[src/rtl/pipe_ctrl_pkg.sv]
// rtl/pipe_ctrl_pkg.sv - shared types for the pipeline hazard/stall controller
package pipe_ctrl_pkg;

  localparam logic [4:0] REG_ZERO = 5'd0;

  typedef struct packed {
    logic       valid;
    logic [4:0] dest;
    logic       wb_en;
    logic       mem_r_en;
    logic       mem_w_en;
  } shadow_entry_t;

  typedef enum logic {S_RUN, S_MEM_WAIT} ctrl_state_t;

  // A shadow entry produces register r unless it is empty, silent, or targets r0.
  function automatic logic reg_match(shadow_entry_t e, logic [4:0] r);
    return e.valid & e.wb_en & (e.dest != REG_ZERO) & (e.dest == r);
  endfunction

endpackage

[src/rtl/hazard_shadow_stage.sv]
// rtl/hazard_shadow_stage.sv - one shadow pipeline entry with enable and bubble insert
module hazard_shadow_stage
  import pipe_ctrl_pkg::*;
(
  input  logic          clk,
  input  logic          rstn,
  input  logic          en_i,
  input  logic          bubble_i,
  input  shadow_entry_t entry_i,
  output shadow_entry_t entry_o
);

  shadow_entry_t entry_q, entry_d;

  always_comb begin
    entry_d = entry_q;
    if (en_i) entry_d = bubble_i ? '0 : entry_i;
  end

  always_ff @(posedge clk or negedge rstn) begin
    if (!rstn) entry_q <= '0;
    else       entry_q <= entry_d;
  end

  assign entry_o = entry_q;

endmodule

[src/rtl/hazard_stall_ctrl.sv]
// rtl/hazard_stall_ctrl.sv - ID-stage hazard detection, stall/flush/freeze control and statistics
module hazard_stall_ctrl
  import pipe_ctrl_pkg::*;
#(
  parameter bit FORWARD_EN  = 1'b1,
  parameter int CNT_W       = 16,
  parameter int MEM_TIMEOUT = 64
) (
  input  logic             clk,
  input  logic             rstn,
  input  logic             id_valid,
  input  logic [4:0]       id_src1,
  input  logic [4:0]       id_src2,
  input  logic             id_use_src2,
  input  logic [4:0]       id_dest,
  input  logic             id_wb_en,
  input  logic             id_mem_r_en,
  input  logic             id_mem_w_en,
  input  logic             id_is_branch,
  input  logic             id_br_taken,
  input  logic             dmem_ready,
  output logic             hazard_detected,
  output logic             pc_write,
  output logic             ifid_write,
  output logic             ifid_flush,
  output logic             pipe_freeze,
  output logic [CNT_W-1:0] stall_cnt,
  output logic [CNT_W-1:0] flush_cnt,
  output logic             mem_timeout
);

  localparam int                WAIT_W   = $clog2(MEM_TIMEOUT + 1);
  localparam logic [WAIT_W-1:0] WAIT_MAX = WAIT_W'(MEM_TIMEOUT);

  shadow_entry_t     ex_q, mem_q, id_entry;
  ctrl_state_t       state_q, state_d;
  logic [WAIT_W-1:0] wait_q, wait_d;
  logic [CNT_W-1:0]  stall_q, stall_d, flush_q, flush_d;
  logic              timeout_q, timeout_d;
  logic              raw_ex, raw_mem, mem_busy;

  assign id_entry = '{valid: 1'b1, dest: id_dest, wb_en: id_wb_en,
                      mem_r_en: id_mem_r_en, mem_w_en: id_mem_w_en};

  assign raw_ex  = reg_match(ex_q, id_src1)  | (id_use_src2 & reg_match(ex_q, id_src2));
  assign raw_mem = reg_match(mem_q, id_src1) | (id_use_src2 & reg_match(mem_q, id_src2));

  // Branches resolve in ID, so forwarding into EX never helps them.
  assign hazard_detected = id_valid & ((raw_ex & ex_q.mem_r_en)
                                     | (id_is_branch & (raw_ex | raw_mem))
                                     | ((FORWARD_EN == 1'b0) & (raw_ex | raw_mem)));

  assign mem_busy    = mem_q.valid & (mem_q.mem_r_en | mem_q.mem_w_en);
  assign pipe_freeze = mem_busy & ~dmem_ready;
  assign pc_write    = ~(hazard_detected | pipe_freeze);
  assign ifid_write  = pc_write;
  assign ifid_flush  = id_valid & id_br_taken & ~hazard_detected & ~pipe_freeze;

  hazard_shadow_stage u_ex_stage (
    .clk      (clk),
    .rstn     (rstn),
    .en_i     (~pipe_freeze),
    .bubble_i (hazard_detected | ~id_valid),
    .entry_i  (id_entry),
    .entry_o  (ex_q)
  );

  hazard_shadow_stage u_mem_stage (
    .clk      (clk),
    .rstn     (rstn),
    .en_i     (~pipe_freeze),
    .bubble_i (1'b0),
    .entry_i  (ex_q),
    .entry_o  (mem_q)
  );

  always_comb begin
    state_d   = state_q;
    wait_d    = wait_q;
    stall_d   = stall_q;
    flush_d   = flush_q;
    timeout_d = timeout_q | (wait_q == WAIT_MAX);
    case (state_q)
      S_RUN: begin
        wait_d = '0;
        if (pipe_freeze) state_d = S_MEM_WAIT;
      end
      S_MEM_WAIT: begin
        if (dmem_ready) begin
          state_d = S_RUN;
          wait_d  = '0;
        end else if (wait_q != WAIT_MAX) begin
          wait_d = wait_q + WAIT_W'(1);
        end
      end
      default: state_d = S_RUN;
    endcase
    if (hazard_detected & ~pipe_freeze & ~(&stall_q)) stall_d = stall_q + CNT_W'(1);
    if (ifid_flush & ~(&flush_q))                      flush_d = flush_q + CNT_W'(1);
  end

  always_ff @(posedge clk or negedge rstn) begin
    if (!rstn) begin
      state_q   <= S_RUN;
      wait_q    <= '0;
      stall_q   <= '0;
      flush_q   <= '0;
      timeout_q <= 1'b0;
    end else begin
      state_q   <= state_d;
      wait_q    <= wait_d;
      stall_q   <= stall_d;
      flush_q   <= flush_d;
      timeout_q <= timeout_d;
    end
  end

  assign stall_cnt   = stall_q;
  assign flush_cnt   = flush_q;
  assign mem_timeout = timeout_q;

endmodule

[config.mk]
export PLATFORM = ihp-sg13g2
export DESIGN_NAME = hazard_stall_ctrl
export DESIGN_NICKNAME = d
export VERILOG_FILES = /design/src/rtl/pipe_ctrl_pkg.sv /design/src/rtl/hazard_shadow_stage.sv /design/src/rtl/hazard_stall_ctrl.sv
export SDC_FILE = /design/constraint.sdc
export NUM_CORES = 1
export LEC_CHECK = 0
export BUFFER_PORTS_ARGS = -buffer_cell sg13g2_buf_2
export CAP_MARGIN = 20
export CORE_MARGIN = 24
export CORE_UTILIZATION = 50
export CTS_CLUSTER_DIAMETER = 30
export DETAILED_ROUTE_END_ITERATION = 8
export GPL_TIMING_DRIVEN = 0
export PLACE_DENSITY = 0.83
export SYNTH_ARGS = -nofsm -noshare
export SYNTH_HDL_FRONTEND = slang
export SYNTH_SLANG_ARGS = --single-unit
[constraint.sdc]
create_clock -name clk -period 1.2 [get_ports clk]
set_clock_uncertainty 0.05 [all_clocks]
set_input_delay 0 -clock clk [delete_from_list [all_inputs] [get_ports clk]]
set_output_delay 0 -clock clk [all_outputs]
set_load 0.005 [all_outputs]
# After elaboration in Yosys (flattened, before gate mapping)
# Cells that the tools add are included.
dict set report totals {
  regBits 59
  ram_bits 0
  latch_bits 0
  mem_count 0
  mem_bits_ro 0
  elab_cells 73
  out_inout_bits 38
}
dict set report op_classes {
  muxes 7
  shifts 0
  eq_ne 7
  n_lt_le_gt_ge 0
  addsub 3
  reduce_logical 4
  n_bitwise 37
  n_div 0
  n_mul 0
}
# op count
set ops {}
lappend ops {{$add A16 B1 Y16 const B} 2}
lappend ops {{$reduce_and A16 Y1} 2}
lappend ops {{$and A1 B1 Y1} 21}
lappend ops {{$eq A5 B5 Y1} 4}
lappend ops {{$mux W7} 2}
lappend ops {{$pmux W7 S2} 1}
lappend ops {{$reduce_bool A5 Y1} 2}
lappend ops {{$mux W9} 1}
lappend ops {{$not A1 Y1} 8}
lappend ops {{$or A1 B1 Y1} 8}
lappend ops {{$add A7 B1 Y7 const B} 1}
lappend ops {{$eq A7 B7 Y1 const B} 1}
lappend ops {{$ne A7 B7 Y1 const B} 1}
lappend ops {{$ne A3 B2 Y1 const B} 1}
lappend ops {{$mux W1} 2}
lappend ops {{$pmux W1 S2} 1}

# Depth between registers and ports, before layout
# Gate-level depths: netlist of the first run.
dict set report logic_depth {
  ltp_word 13
  ltp_mapped 9
  depth_no_buf 7
}

# Cells and area by module
# Synthesis of the first run repeated with hierarchy kept, for this count alone.
dict set report hier_totals {
  hier_cells 285
  area_unflattened_um2 5568.4
}
# module cells_each area_each_um2 n_inst
set modules_own_cells {}
lappend modules_own_cells {hazard_stall_ctrl 229 4105.9 1}
lappend modules_own_cells {hazard_shadow_stage 28 731.2 2}

# Worst setup path before layout of the first run
# No wires, ideal clock.
dict set report synth_timing {
  path_type {reg-to-reg}
  startpoint {register stall_q[0] (netlist: stall_cnt[0])}
  endpoint {register stall_q[7] (netlist: stall_cnt[7])}
  setup_ns 0.124
  period_less_slack_ns 1.299
  path_stages_with_launch 9
  path_slack_ns -0.099
  arrival_ns 1.125
  path_cell_list {dfrbpq_1 > and4_1 > and2_2 > and3_1 > and2_1 > nand4_1 > buf_4 > and4_1 > xor2_1}
}
dict set report synth_via {
  elab_chain_len 3
}
# element line
set synth_rtl {}
lappend synth_rtl {{start, declared} hazard_stall_ctrl.sv:38} ;# logic [CNT_W-1:0] stall_q, stall_d, flush_q, flush_d;
lappend synth_rtl {{start signal, assigned} hazard_stall_ctrl.sv:112} ;# stall_q <= stall_d;
lappend synth_rtl {{branches (longest 3 deep; another with $add A16 B1 Y16)} -}
# Several ways; the timed one is not identified.
# A chain may end at the register's enable or synchronous reset.

# Worst setup path in the final report of the first run
dict set report layout_timing {
  startpoint {register u_ex_stage.entry_q, in the netlist u_ex_stage.entry_o[4]}
  endpoint {output pc_write}
}
dict set report layout_via {
  elab_chain_len 11
}
# element line
set layout_rtl {}
lappend layout_rtl {{start, declared} hazard_shadow_stage.sv:13} ;# shadow_entry_t entry_q, entry_d;
lappend layout_rtl {{start signal, assigned} hazard_shadow_stage.sv:22} ;# else entry_q <= entry_d;
lappend layout_rtl {{$reduce_bool A5 Y1} pipe_ctrl_pkg.sv:18} ;# return e.valid & e.wb_en & (e.dest != REG_ZERO) & (e.dest == r);
lappend layout_rtl {{$and A1 B1 Y1 (2 in a row)} pipe_ctrl_pkg.sv:18}
lappend layout_rtl {{$and A1 B1 Y1} hazard_stall_ctrl.sv:45} ;# assign raw_ex = reg_match(ex_q, id_src1) | (id_use_src2 & reg_match(ex_q, id_src2));
lappend layout_rtl {{$or A1 B1 Y1 (*)} hazard_stall_ctrl.sv:45}
lappend layout_rtl {{$or A1 B1 Y1} -}
lappend layout_rtl {{$and A1 B1 Y1} hazard_stall_ctrl.sv:50} ;# | (id_is_branch & (raw_ex | raw_mem))
lappend layout_rtl {{$or A1 B1 Y1 (*)} hazard_stall_ctrl.sv:50}
lappend layout_rtl {{$and A1 B1 Y1 (*)} hazard_stall_ctrl.sv:49} ;# assign hazard_detected = id_valid & ((raw_ex & ex_q.mem_r_en)
lappend layout_rtl {{$or A1 B1 Y1 (*)} hazard_stall_ctrl.sv:55} ;# assign pc_write = ~(hazard_detected | pipe_freeze);
lappend layout_rtl {{$not A1 Y1 (*)} hazard_stall_ctrl.sv:55}
lappend layout_rtl {{end, declared} hazard_stall_ctrl.sv:23} ;# output logic pc_write,
# Mark *: on every way between the ends. The rest lies on a longest branch, timed or not.

==> results by group, run 1 <==
Floorplan
  • FP Rows: 26
  • Core area: 0.0102 mm2
  • Total die area: 0.0231 mm2
  • Die X: 152 um
  • Tap Cells: 0
  • Die H: 152 um
  • IO Count: 63
  • Initial core utilization: 0.530

Clock network
  • Total CTS buffers: 17
  • Clk buf depth: 2
  • Clk slew on worst S/H paths: 0.03 ns
  • Clock Sinks: 59
  • Clk root buf: buf_4
  • Skew-Pair Late Insertion Delay: 0.33 ns
  • TritonCTS clock tree: done
  • H-tree Lvls: 4

Placement
  • RD Place Congestion: 0.543
  • Pre-CTS setup slack: -0.474 ns
  • Port bufs: 62
  • DP Wirelength: 8.09 mm

Timing
  • Final Hold Vio Count: 0
  • Worst slew pin tran: 0.306 ns
  • Final WS setup: -0.500 ns
  • RSZ-0062 raised after global routing: true
  • Max-fanout violation count: 1
  • F_max: 0.588 GHz
  • Hold Slack: 0.184 ns
  • Tmin final: 1.70 ns
  • Slew HR: 0.878
  • Slew Viols, Final: 0
  • Part of the cycle the worst path needs: 1.42
  • # setup viols final: 46

Global routing
  • Initial antenna violation count: 0
  • Grt total ovfl: 0
  • Largest net degree at the start of global routing: 17
  • Global-route wire length before repair: 18.2 mm
  • GRT Total Usage: 0.0695
  • Via count of the first global-routing pass: 2659

Drt
  • WL per Instance: 27.9 um
  • WL Metal2: 7.13 mm
  • Via/cell ratio: 6.03
  • Metal3 wire length: 4.80 mm
  • Final wirelength: 12.5 mm
  • Routed length on Metal4: 559 um
  • Post-route DRC: 0
  • Initial DRC count: 235
  • Routed Antenna Nets: 0
  • Max Used Layer: Metal4
  • Via count: 2694
  • Drt first pass iters: 4

Synth
  • Synth Cell Area: 0.00540 mm2
  • Seq cells post-synth: 59
  • Sequential fraction of the synthesis area: 0.536
  • Ys flop type: dfrbpq_1
  • Syn avg cell area: 19.3 um2
  • Yosys cell types: 31
  • Synth warn: 1
  • Syn Inst Count: 279
  • Syn_nets: 304

Hold path
  • HP Class: input port to flop

Worst setup path
  • CP max FO: 3
  • Worst path max stage delay: 0.21 ns
  • Worst EP arrival: 1.65 ns
  • Critical path's slowest cell: nor4_2
  • Worst path bufs/invs: 4
  • CP Launch Type: flop
  • Worst Path Required: 1.15 ns
  • Top delay family on crit path: simple AND/OR/NAND/NOR gates
  • Setup Crit Path Kind: flop to output port
  • Crit-path cells: xor2_1 > nor4_2 > a22oi_1 > or4_1 > nand2_2 > buf_8 > buf_16 > and2_2 > nor2_2 > buf_1 > buf_2
  • Setup crit end kind: output port

Cells and area
  • Area Overhead vs Synth: 41.4%
  • Share of cells above drive strength 1: 0.306
  • Commonest non-fill, non-tap cell in the layout: buf_2
  • Nets: 459
  • Commonest cells after routing, fill and taps aside: buf_2 (66), buf_1 (60), dfrbpq_1 (47)
  • Inserted Diodes: 0

Outcome
  • Status: finished, violations left
  • Violated checks: fanout limit, setup timing

Power
  • VDD IR max: 0.00972 V
  • P per Cell Area: 716 mW/mm2
  • Pleak: 232 nW

Job
  • Max_cap viols: 0
[path summary, 6_finish.rpt]
| check | start | endpoint | slack, ns | cells after the start |
|---|---|---|---|---|
| min in group asynchronous | rstn | u_ex_stage.entry_o[4] | 0.37 | 3 |
| hold / removal | id_wb_en | u_ex_stage.entry_o[2] | 0.18 | 3 |
| setup reg to reg | u_ex_stage.entry_o[4] | stall_cnt[3] | -0.46 | 11 |
| setup / recovery | u_ex_stage.entry_o[4] | pc_write | -0.50 | 11 |
| max in group asynchronous | rstn | u_mem_stage.entry_o[5] | 0.42 | 4 |
| hold reg to reg | mem_timeout | mem_timeout | 0.23 | 2 |
[sequential cells by signal, summed over array words and instances, names as in the netlist]
signal and flops:
stall_cnt 16, state_q 1, u_ex_stage.entry_o 9, mem_timeout 1
flush_cnt 16, wait_q 7, u_mem_stage.entry_o 9
[logic make-up (layout without fill, tap and decap cells)]
kind of cell,count (synthesis),after routing,share of synthesized area
simple gates,121,121,0.219
compound gates,16,16,0.0340
xor+xnor,53,53,0.143
buf+inv,19,187,0.0316
flops,59,59,0.536
mux,11,11,0.0370
[cells in the mapped netlist (2+ instances only)]
| cell type | n | area (um2) |
|---|---|---|
| dfrbpq_1 | 59 | 2890 |
| or2_1 | 2 | 18.1 |
| nand2b_1 | 4 | 36.3 |
| xnor2_1 | 29 | 421 |
| buf_8 | 2 | 47.2 |
| and4_1 | 5 | 72.6 |
| nor2b_1 | 4 | 36.3 |
| nor3_2 | 2 | 32.7 |
| nand2_1 | 12 | 87.1 |
| nor3_1 | 7 | 63.5 |
| and2_1 | 17 | 154 |
| nor2_1 | 16 | 116 |
| buf_4 | 2 | 29.0 |
| nand4_1 | 22 | 240 |
| inv_1 | 9 | 49.0 |
| nand3_1 | 13 | 118 |
| mux2_1 | 11 | 200 |
| o21ai_1 | 4 | 36.3 |
| a21o_1 | 10 | 127 |
| buf_1 | 5 | 36.3 |
| nor4_1 | 8 | 87.1 |
| and3_1 | 4 | 50.8 |
| xor2_1 | 24 | 348 |
[layout make-up]
cell class | instances | area, um2
fillers | 403 | 2560
plain buffers | 9 | 145
multi-input cells | 201 | 2460
clock buffers | 27 | 464
flip-flops and latches | 59 | 2910
clock inverters | 5 | 27.2
inverters | 9 | 49.0
repair buffers | 137 | 1570
[power breakdown]
part,total (mW),switching (mW),internal [mW]
combinational,0.682,0.283,0.399
clock,1.72,0.608,1.11
sequential,3.06,0.147,2.92
total,5.46,1.04,4.42
[metal layers]
metal	up-vias	global-route usage
Metal2	1261	0.192
Metal3	91	0.0968
Metal4	0	0
Metal1	1342	-
Metal5	-	0
[worst min-delay path, stage by stage]
cell and delay [ns]:
dlygate4sd3_1 0.34, buf_2 0.07, a21o_1 0.09
[stage by stage]
stage	TNS [ns]	power [mW]	instance area (um2)	util	std cells
finish	-16.70	5.46	7630	0.749	447
global route	-21.03	5.67	7630	0.749	447
CTS	-12.91	5.36	7190	0.706	415
detailed placement	-14.29	3.57	6170	0.606	359
global placement	-6.18	3.54	6040	0.593	341
floorplan	-0.312	3.32	5480	-	279
[repair_timing]
item,in CTS,in global routing
setup buffers,13,34
gates resized for setup,34,28
setup endpoints to repair,46,46
hold buffers,12,0
pin swaps,18,20
endpoints found under the hold margin,29,0
Power figures use the tool's default switching activity.
==> inputs of run 2 (changes only) <==
--- a/config.mk
+++ b/config.mk
@@ -5,10 +5,11 @@
 export SDC_FILE = /design/constraint.sdc
 export NUM_CORES = 1
 export LEC_CHECK = 0
+export ABC_AREA = 1
 export BUFFER_PORTS_ARGS = -buffer_cell sg13g2_buf_2
 export CAP_MARGIN = 20
 export CORE_MARGIN = 24
-export CORE_UTILIZATION = 50
+export CORE_UTILIZATION = 51
 export CTS_CLUSTER_DIAMETER = 30
 export DETAILED_ROUTE_END_ITERATION = 8
 export GPL_TIMING_DRIVEN = 0
==> run 2 against run 1 <==
Setup slack better by 0.039 ns. Largest power group unchanged. Critical path depth is 1 higher. The run still ends with fanout limit, setup timing unresolved. Largest cell class unchanged. Via count is 27% higher. Non-clock buffer count is 47 higher.
==> results by group, run 2 <==
Drt
  • Routed length on Metal4: 575 um (was 559 um)
  • Initial DRC count: 300 (was 235)
  • Via/cell ratio: 5.67 (was 6.03)
  • Via count: 3412 (was 2694)
  • Routed Antenna Nets: 0 (unchanged)
  • Post-route DRC: 0 (unchanged)
  • Final wirelength: 14.7 mm (was 12.5 mm)
  • WL Metal2: 8.26 mm (was 7.13 mm)
  • Metal3 wire length: 5.87 mm (was 4.80 mm)
  • WL per Instance: 24.4 um (was 27.9 um)
  • Drt first pass iters: 4 (unchanged)

Cells and area
  • Final core occ: 0.779 (was 0.749)
  • Commonest non-fill, non-tap cell in the layout: buf_1 (was buf_2)
  • Final std cells w/o fill: 602 (was 447)
  • Filler instances: 412 (was 403)
  • Inserted Diodes: 0 (unchanged)
  • Commonest cells after routing, fill and taps aside: buf_1 (94), buf_2 (75), nand2_2 (66) (was buf_2 (66), buf_1 (60), dfrbpq_1 (47))
  • Area Overhead vs Synth: 45.8% (was 41.4%)
  • Post-route cell area: 0.00843 mm2 (was 0.00763 mm2)
  • Share of cells above drive strength 1: 0.374 (was 0.306)
  • Nets: 615 (was 459)

Worst setup path
  • Setup Crit Path Kind: flop to flop (was flop to output port)
  • Worst Setup SP: stall_cnt[0] (was u_ex_stage.entry_o[4])
  • Reg2reg path depth: 12 (was 11)
  • Reg-to-reg startpoint: stall_cnt[0] (was u_ex_stage.entry_o[4])
  • Crit-path cells: nand2_2 > nor3_2 > nand4_1 > buf_2 > nor3_2 > nand3_1 > nor3_2 > nand3_1 > buf_1 > nand2_2 > nand2_2 > nand2_1 (was xor2_1 > nor4_2 > a22oi_1 > or4_1 > nand2_2 > buf_8 > buf_16 > and2_2 > nor2_2 > buf_1 > buf_2)
  • CP Launch Type: flop (unchanged)
  • Top delay family on crit path: simple AND/OR/NAND/NOR gates (unchanged)
  • Worst EP arrival: 1.82 ns (was 1.65 ns)
  • Worst path bufs/invs: 2 (was 4)
  • Worst path max stage delay: 0.20 ns (was 0.21 ns)
  • Setup crit end kind: flop (was output port)
  • Levels on crit path: 12 (was 11)
  • Worst Path Required: 1.36 ns (was 1.15 ns)
  • Critical path's slowest cell: dfrbpq_2 (was nor4_2)
  • CP max FO: 7 (was 3)

Floorplan
  • Initial core utilization: 0.534 (was 0.530)
  • FP Rows: 27 (was 26)
  • IO Count: 63 (unchanged)
  • Die X: 154 um (was 152 um)
  • Tap Cells: 0 (unchanged)
  • Core area: 0.0108 mm2 (was 0.0102 mm2)
  • Total die area: 0.0239 mm2 (was 0.0231 mm2)
  • Die H: 154 um (was 152 um)

Timing
  • Final Hold Vio Count: 0 (unchanged)
  • Final setup TNS: -14.84 ns (was -16.70 ns)
  • Slew Viols, Final: 0 (unchanged)
  • Slew HR: 0.896 (was 0.878)
  • F_max: 0.602 GHz (was 0.588 GHz)
  • Part of the cycle the worst path needs: 1.38 (was 1.42)
  • RSZ-0062 raised after global routing: true (unchanged)
  • Final WS setup: -0.461 ns (was -0.500 ns)
  • Worst slew pin tran: 0.261 ns (was 0.306 ns)
  • Hold Slack: 0.0401 ns (was 0.184 ns)
  • # setup viols final: 45 (was 46)
  • Tmin final: 1.66 ns (was 1.70 ns)
  • Max-fanout violation count: 1 (unchanged)

Clock network
  • Clk slew on worst S/H paths: 0.03 ns (about the same)
  • Total CTS buffers: 17 (unchanged)
  • TritonCTS clock tree: done (unchanged)
  • H-tree Lvls: 4 (unchanged)
  • Clk buf depth: 2 (unchanged)
  • Skew-Pair Late Insertion Delay: 0.33 ns (about the same)
  • Clk root buf: buf_4 (unchanged)
  • Clock Sinks: 59 (unchanged)

Synth
  • Largest cells by area after synthesis: dfrbpq_1 (50%), nand2_1 (10%), nand3_1 (6.4%) (was dfrbpq_1 (54%), xnor2_1 (7.8%), xor2_1 (6.5%))
  • Top-count cell post-synth: nand2_1 (was dfrbpq_1)
  • Post-synth top area share: 0.500 (was 0.536)
  • Syn_nets: 414 (was 304)
  • Synth Cell Area: 0.00578 mm2 (was 0.00540 mm2)
  • Syn avg cell area: 14.9 um2 (was 19.3 um2)
  • Synth warn: 1 (unchanged)
  • Most common library cells after synthesis: nand2_1 (80), dfrbpq_1 (59), inv_1 (44), nand3_1 (41), nor2_1 (31) (was dfrbpq_1 (59), xnor2_1 (29), xor2_1 (24), nand4_1 (22), and2_1 (17))
  • Seq cells post-synth: 59 (unchanged)
  • Yosys cell types: 23 (was 31)
  • Syn Inst Count: 389 (was 279)
  • Sequential fraction of the synthesis area: 0.500 (was 0.536)
  • Synth area leader: dfrbpq_1 (unchanged)
  • Ys flop type: dfrbpq_1 (unchanged)

Placement
  • DP Wirelength: 9.05 mm (was 8.09 mm)
  • Placed cell areas: 0.00657 mm2 (was 0.00617 mm2)
  • RD Place Congestion: 0.517 (was 0.543)
  • Pre-CTS setup slack: -0.991 ns (was -0.474 ns)
  • Dpl cells: 473 (was 359)
  • Port bufs: 62 (unchanged)

Power
  • Pleak: 226 nW (was 232 nW)
  • VDD IR max: 0.00830 V (was 0.00972 V)
  • Total power: 5.83 mW (was 5.46 mW)
  • P per Cell Area: 691 mW/mm2 (was 716 mW/mm2)

Global routing
  • Grt total ovfl: 0 (unchanged)
  • Initial antenna violation count: 0 (unchanged)
  • GRT Total Usage: 0.0839 (was 0.0695)
  • Global-route wire length before repair: 22.7 mm (was 18.2 mm)
  • Largest net degree at the start of global routing: 17 (unchanged)
  • Via count of the first global-routing pass: 3486 (was 2659)

Hold path
  • Worst hold path depth: 6 (was 3)
  • Worst Hold Launch: id_br_taken (was id_wb_en)
  • HP Class: input port to flop (unchanged)

Job
  • Max_cap viols: 0 (unchanged)

Outcome
  • Status: finished, violations left (unchanged)
  • Violated checks: fanout limit, setup timing (unchanged)
==> run 2: cell types whose count changed after synthesis, moves of 15 or more <==
| cell | before | now |
|---|---|---|
| nor2_1 | 16 | 31 |
| nand3_1 | 13 | 41 |
| nand2_2 | 1 | 22 |
| nand4_1 | 22 | 3 |
| and2_1 | 17 | 0 |
| a21oi_1 | 1 | 18 |
| inv_1 | 9 | 44 |
| o21ai_1 | 4 | 19 |
| nand2_1 | 12 | 80 |
==> run 2: timing repair <==
item / 4_1_cts / 5_1_grt
pin swaps: 25 / 36
cloned: 0 / 0
gates resized for setup: 73 / 51
setup buffers: 88 / 14
endpoints found under the hold margin: 13 / 0
hold buffers: 9 / 0
endpoints found under the setup margin: 52 / 55
==> run 2: area by class of cell <==
cell class                 count  area [um2]  share of cell area
multi-input combinational    275        2770               0.329
timing repair buffer         183        1870               0.221
sequential                    59        2920               0.347
buffer                        10         134              0.0159
clock inverter                 5        27.2             0.00323
inverter                      44         250              0.0297
clock buffer                  26         457              0.0542
==> run 2: final timing paths <==
check                                              end  slack, ns
worst min-delay path                      flush_cnt[0]       0.04
min in group asynchronous       u_mem_stage.entry_o[2]       0.07
worst max-delay path                      stall_cnt[1]      -0.46
worst min register to register             mem_timeout       0.23
max in group asynchronous                flush_cnt[12]       0.72
worst max register to register            stall_cnt[1]      -0.46
==> run 2: per-layer routing <==
metal | part of all wire | vias to the layer above | GRT usage
Metal3 | 0.40 | 108 | 0.118
Metal4 | 0.039 | 0 | 0.00115
Metal2 | 0.56 | 1594 | 0.229
Metal5 | 0 | - | 0
Metal1 | - | 1710 | -
==> run 2: tightest hold or removal path: stages <==
cell     delay (ns)
buf_2          0.06
nor2b_2        0.08
buf_1          0.07
buf_4          0.09
nand3_1        0.05
nand2_1        0.04
==> run 2: logic make-up after synthesis <==
family	share of synthesized area
AND/OR/NAND/NOR	0.306
flip-flops	0.500
buffers and inverters	0.0609
AO/OA/AOI/OAI	0.0603
XOR/XNOR	0.0728
==> run 2: where the power goes <==
group / switching, mW / total [mW] / internal, mW
clock: 0.621 / 1.72 / 1.10
combinational: 0.479 / 0.963 / 0.484
sequential: 0.139 / 3.14 / 3.00
==> inputs of run 3 (changes only) <==
==> constraint.sdc (replaced) <==
create_clock -name clk -period 1.2 [get_ports clk]
set_clock_uncertainty 0.05 [all_clocks]
set_input_delay 0.12 -clock clk [delete_from_list [all_inputs] [get_ports clk]]
set_output_delay 0.12 -clock clk [all_outputs]
set_load 0.005 [all_outputs]
==> run 3 against run 2 <==
The run still ends with fanout limit, setup timing unresolved. Design area is 1.1% lower. Wire length is 1.5% lower. Cell count is 1.5% lower. Sequential share of layout area is 0.40 points higher. Fmax is 0.87% lower. Critical path type unchanged. Largest power group unchanged.
==> results by group, run 3 (synthesis gave the netlist of run 2 again) <==
Clock network
  • TritonCTS clock tree: done (unchanged)
  • Clk slew on worst S/H paths: 0.03 ns (about the same)
  • Clock Sinks: 59 (unchanged)
  • Skew-Pair Late Insertion Delay: 0.34 ns (was 0.33 ns)
  • Clk root buf: buf_4 (unchanged)
  • Total CTS buffers: 17 (unchanged)
  • Clk buf depth: 2 (unchanged)
  • H-tree Lvls: 4 (unchanged)

Timing
  • Hold Slack: 0.182 ns (was 0.0401 ns)
  • Final setup TNS: -14.64 ns (was -14.84 ns)
  • Max-fanout violation count: 1 (unchanged)
  • Slew HR: 0.898 (was 0.896)
  • F_max: 0.597 GHz (was 0.602 GHz)
  • Tmin final: 1.68 ns (was 1.66 ns)
  • Part of the cycle the worst path needs: 1.40 (was 1.38)
  • Worst slew pin tran: 0.255 ns (was 0.261 ns)
  • Final WS setup: -0.475 ns (was -0.461 ns)
  • Slew Viols, Final: 0 (unchanged)
  • # setup viols final: 45 (unchanged)
  • RSZ-0062 raised after global routing: true (unchanged)
  • Final Hold Vio Count: 0 (unchanged)

Job
  • Max_cap viols: 0 (unchanged)

Global routing
  • Initial antenna violation count: 0 (unchanged)
  • Grt total ovfl: 0 (unchanged)
  • GRT Total Usage: 0.0824 (was 0.0839)
  • Global-route wire length before repair: 22.2 mm (was 22.7 mm)
  • Via count of the first global-routing pass: 3379 (was 3486)
  • Largest net degree at the start of global routing: 17 (unchanged)

Placement
  • Pre-CTS setup slack: -0.991 ns (unchanged)
  • RD Place Congestion: 0.517 (unchanged)
  • Port bufs: 62 (unchanged)
  • DP Wirelength: 9.05 mm (unchanged)

Drt
  • Via/cell ratio: 5.63 (was 5.67)
  • Drt first pass iters: 4 (unchanged)
  • Via count: 3341 (was 3412)
  • WL per Instance: 24.4 um (about the same)
  • Final wirelength: 14.5 mm (was 14.7 mm)
  • Initial DRC count: 236 (was 300)
  • Routed Antenna Nets: 0 (unchanged)
  • Post-route DRC: 0 (unchanged)

Cells and area
  • Commonest cells after routing, fill and taps aside: buf_1 (89), buf_2 (74), nand2_2 (67) (was buf_1 (94), buf_2 (75), nand2_2 (66))
  • Flip-flop and latch area: 0.00293 mm2 (was 0.00292 mm2)
  • Filler instances: 418 (was 412)
  • Inserted Diodes: 0 (unchanged)
  • Share of cells above drive strength 1: 0.379 (was 0.374)
  • Area Overhead vs Synth: 44.3% (was 45.8%)
  • Commonest non-fill, non-tap cell in the layout: buf_1 (unchanged)
  • Area of the multi-input gates: 0.00277 mm2 (about the same)
  • Nets: 606 (was 615)

Power
  • Sw Ratio: 0.212 (was 0.213)
  • Logic pwr share: 0.164 (was 0.165)
  • Clock Power Share: 0.296 (was 0.295)
  • Seq pwr share: 0.541 (was 0.539)
  • P per Cell Area: 698 mW/mm2 (was 691 mW/mm2)
  • Internal Pwr Total: 4.58 mW (was 4.59 mW)
  • VDD IR max: 0.00558 V (was 0.00830 V)
  • Pleak: 230 nW (was 226 nW)
  • Net Switching: 1.23 mW (was 1.24 mW)

Outcome
  • Status: finished, violations left (unchanged)
  • Violated checks: fanout limit, setup timing (unchanged)

Worst setup path
  • Top delay family on crit path: simple AND/OR/NAND/NOR gates (unchanged)
  • Worst path bufs/invs: 2 (unchanged)
  • Setup crit end kind: flop (unchanged)
  • CP Launch Type: flop (unchanged)
  • Worst Path Required: 1.36 ns (about the same)
  • Worst path max stage delay: 0.20 ns (about the same)
  • Crit-path cells: nand2_2 > nor3_2 > nand4_1 > buf_2 > nor3_2 > nand3_1 > nor3_2 > nand3_1 > buf_1 > nand2_2 > nand2_2 > nand2_1 (unchanged)
  • Critical path's slowest cell: dfrbpq_2 (unchanged)
  • Worst EP arrival: 1.84 ns (was 1.82 ns)
  • Setup Crit Path Kind: flop to flop (unchanged)
  • CP max FO: 7 (unchanged)

Floorplan
  • Initial core utilization: 0.534 (unchanged)
  • Tap Cells: 0 (unchanged)
  • Die H: 154 um (unchanged)
  • Total die area: 0.0239 mm2 (unchanged)
  • FP Rows: 27 (unchanged)
  • Core area: 0.0108 mm2 (unchanged)
  • IO Count: 63 (unchanged)
  • Die X: 154 um (unchanged)

Hold path
  • HP Class: input port to flop (unchanged)
## run 3: worst paths after layout
check | start | end | slack [ns] | cells past startpoint
setup / recovery | stall_cnt[0] | stall_cnt[0] | -0.48 | 12
max in group asynchronous | rstn | flush_cnt[12] | 0.59 | 4
hold / removal | id_br_taken | flush_cnt[0] | 0.18 | 6
hold reg to reg | mem_timeout | mem_timeout | 0.24 | 1
setup reg to reg | stall_cnt[0] | stall_cnt[0] | -0.48 | 12
min in group asynchronous | rstn | wait_q[6] | 0.19 | 3
## run 3: area by class of cell
class                   instances  share of cell area
flip-flops and latches         59               0.351
clock inverters                 5             0.00326
repair buffers                174               0.213
clock buffers                  26              0.0548
inverters                      44              0.0315
plain buffers                  10              0.0144
multi-input cells             275               0.332
## run 3: power by group through the flow
stage               registers, mW  clock network, mW  logic [mW]
floorplan                    3.13                  0       0.408
global placement             3.15                  0       0.605
detailed placement           3.16                  0       0.661
CTS                          3.14               1.73       0.859
global route                 3.16               1.83        1.04
finish                       3.15               1.72       0.952
## run 3: tightest hold or removal path, delay by kind of cell
kind,cells,cell delay [ns]
simple gates,3,0.18
buf+inv,3,0.23
## run 3: through the flow
stage	instance area, um2	power (mW)	utilization	instances
floorplan	5850	3.53	-	389
global placement	6410	3.76	0.592	451
finish	8340	5.82	0.770	593
detailed placement	6570	3.82	0.607	473
global route	8340	6.04	0.770	593
CTS	8090	5.73	0.747	591
## run 3: what timing repair did
item	in CTS	in global routing
hold buffers	9	0
endpoints found under the hold margin	10	0
setup buffers	79	15
setup endpoints to repair	52	55
gates resized for setup	71	54
pin swaps	23	28
## run 3: per-layer routing
layer / wire length, um / global-route usage / vias up
Metal5: 24 / 0 / -
Metal4: 622 / 0.00172 / 3
Metal3: 5740 / 0.117 / 115
Metal2: 8100 / 0.223 / 1531
Metal1: - / - / 1692
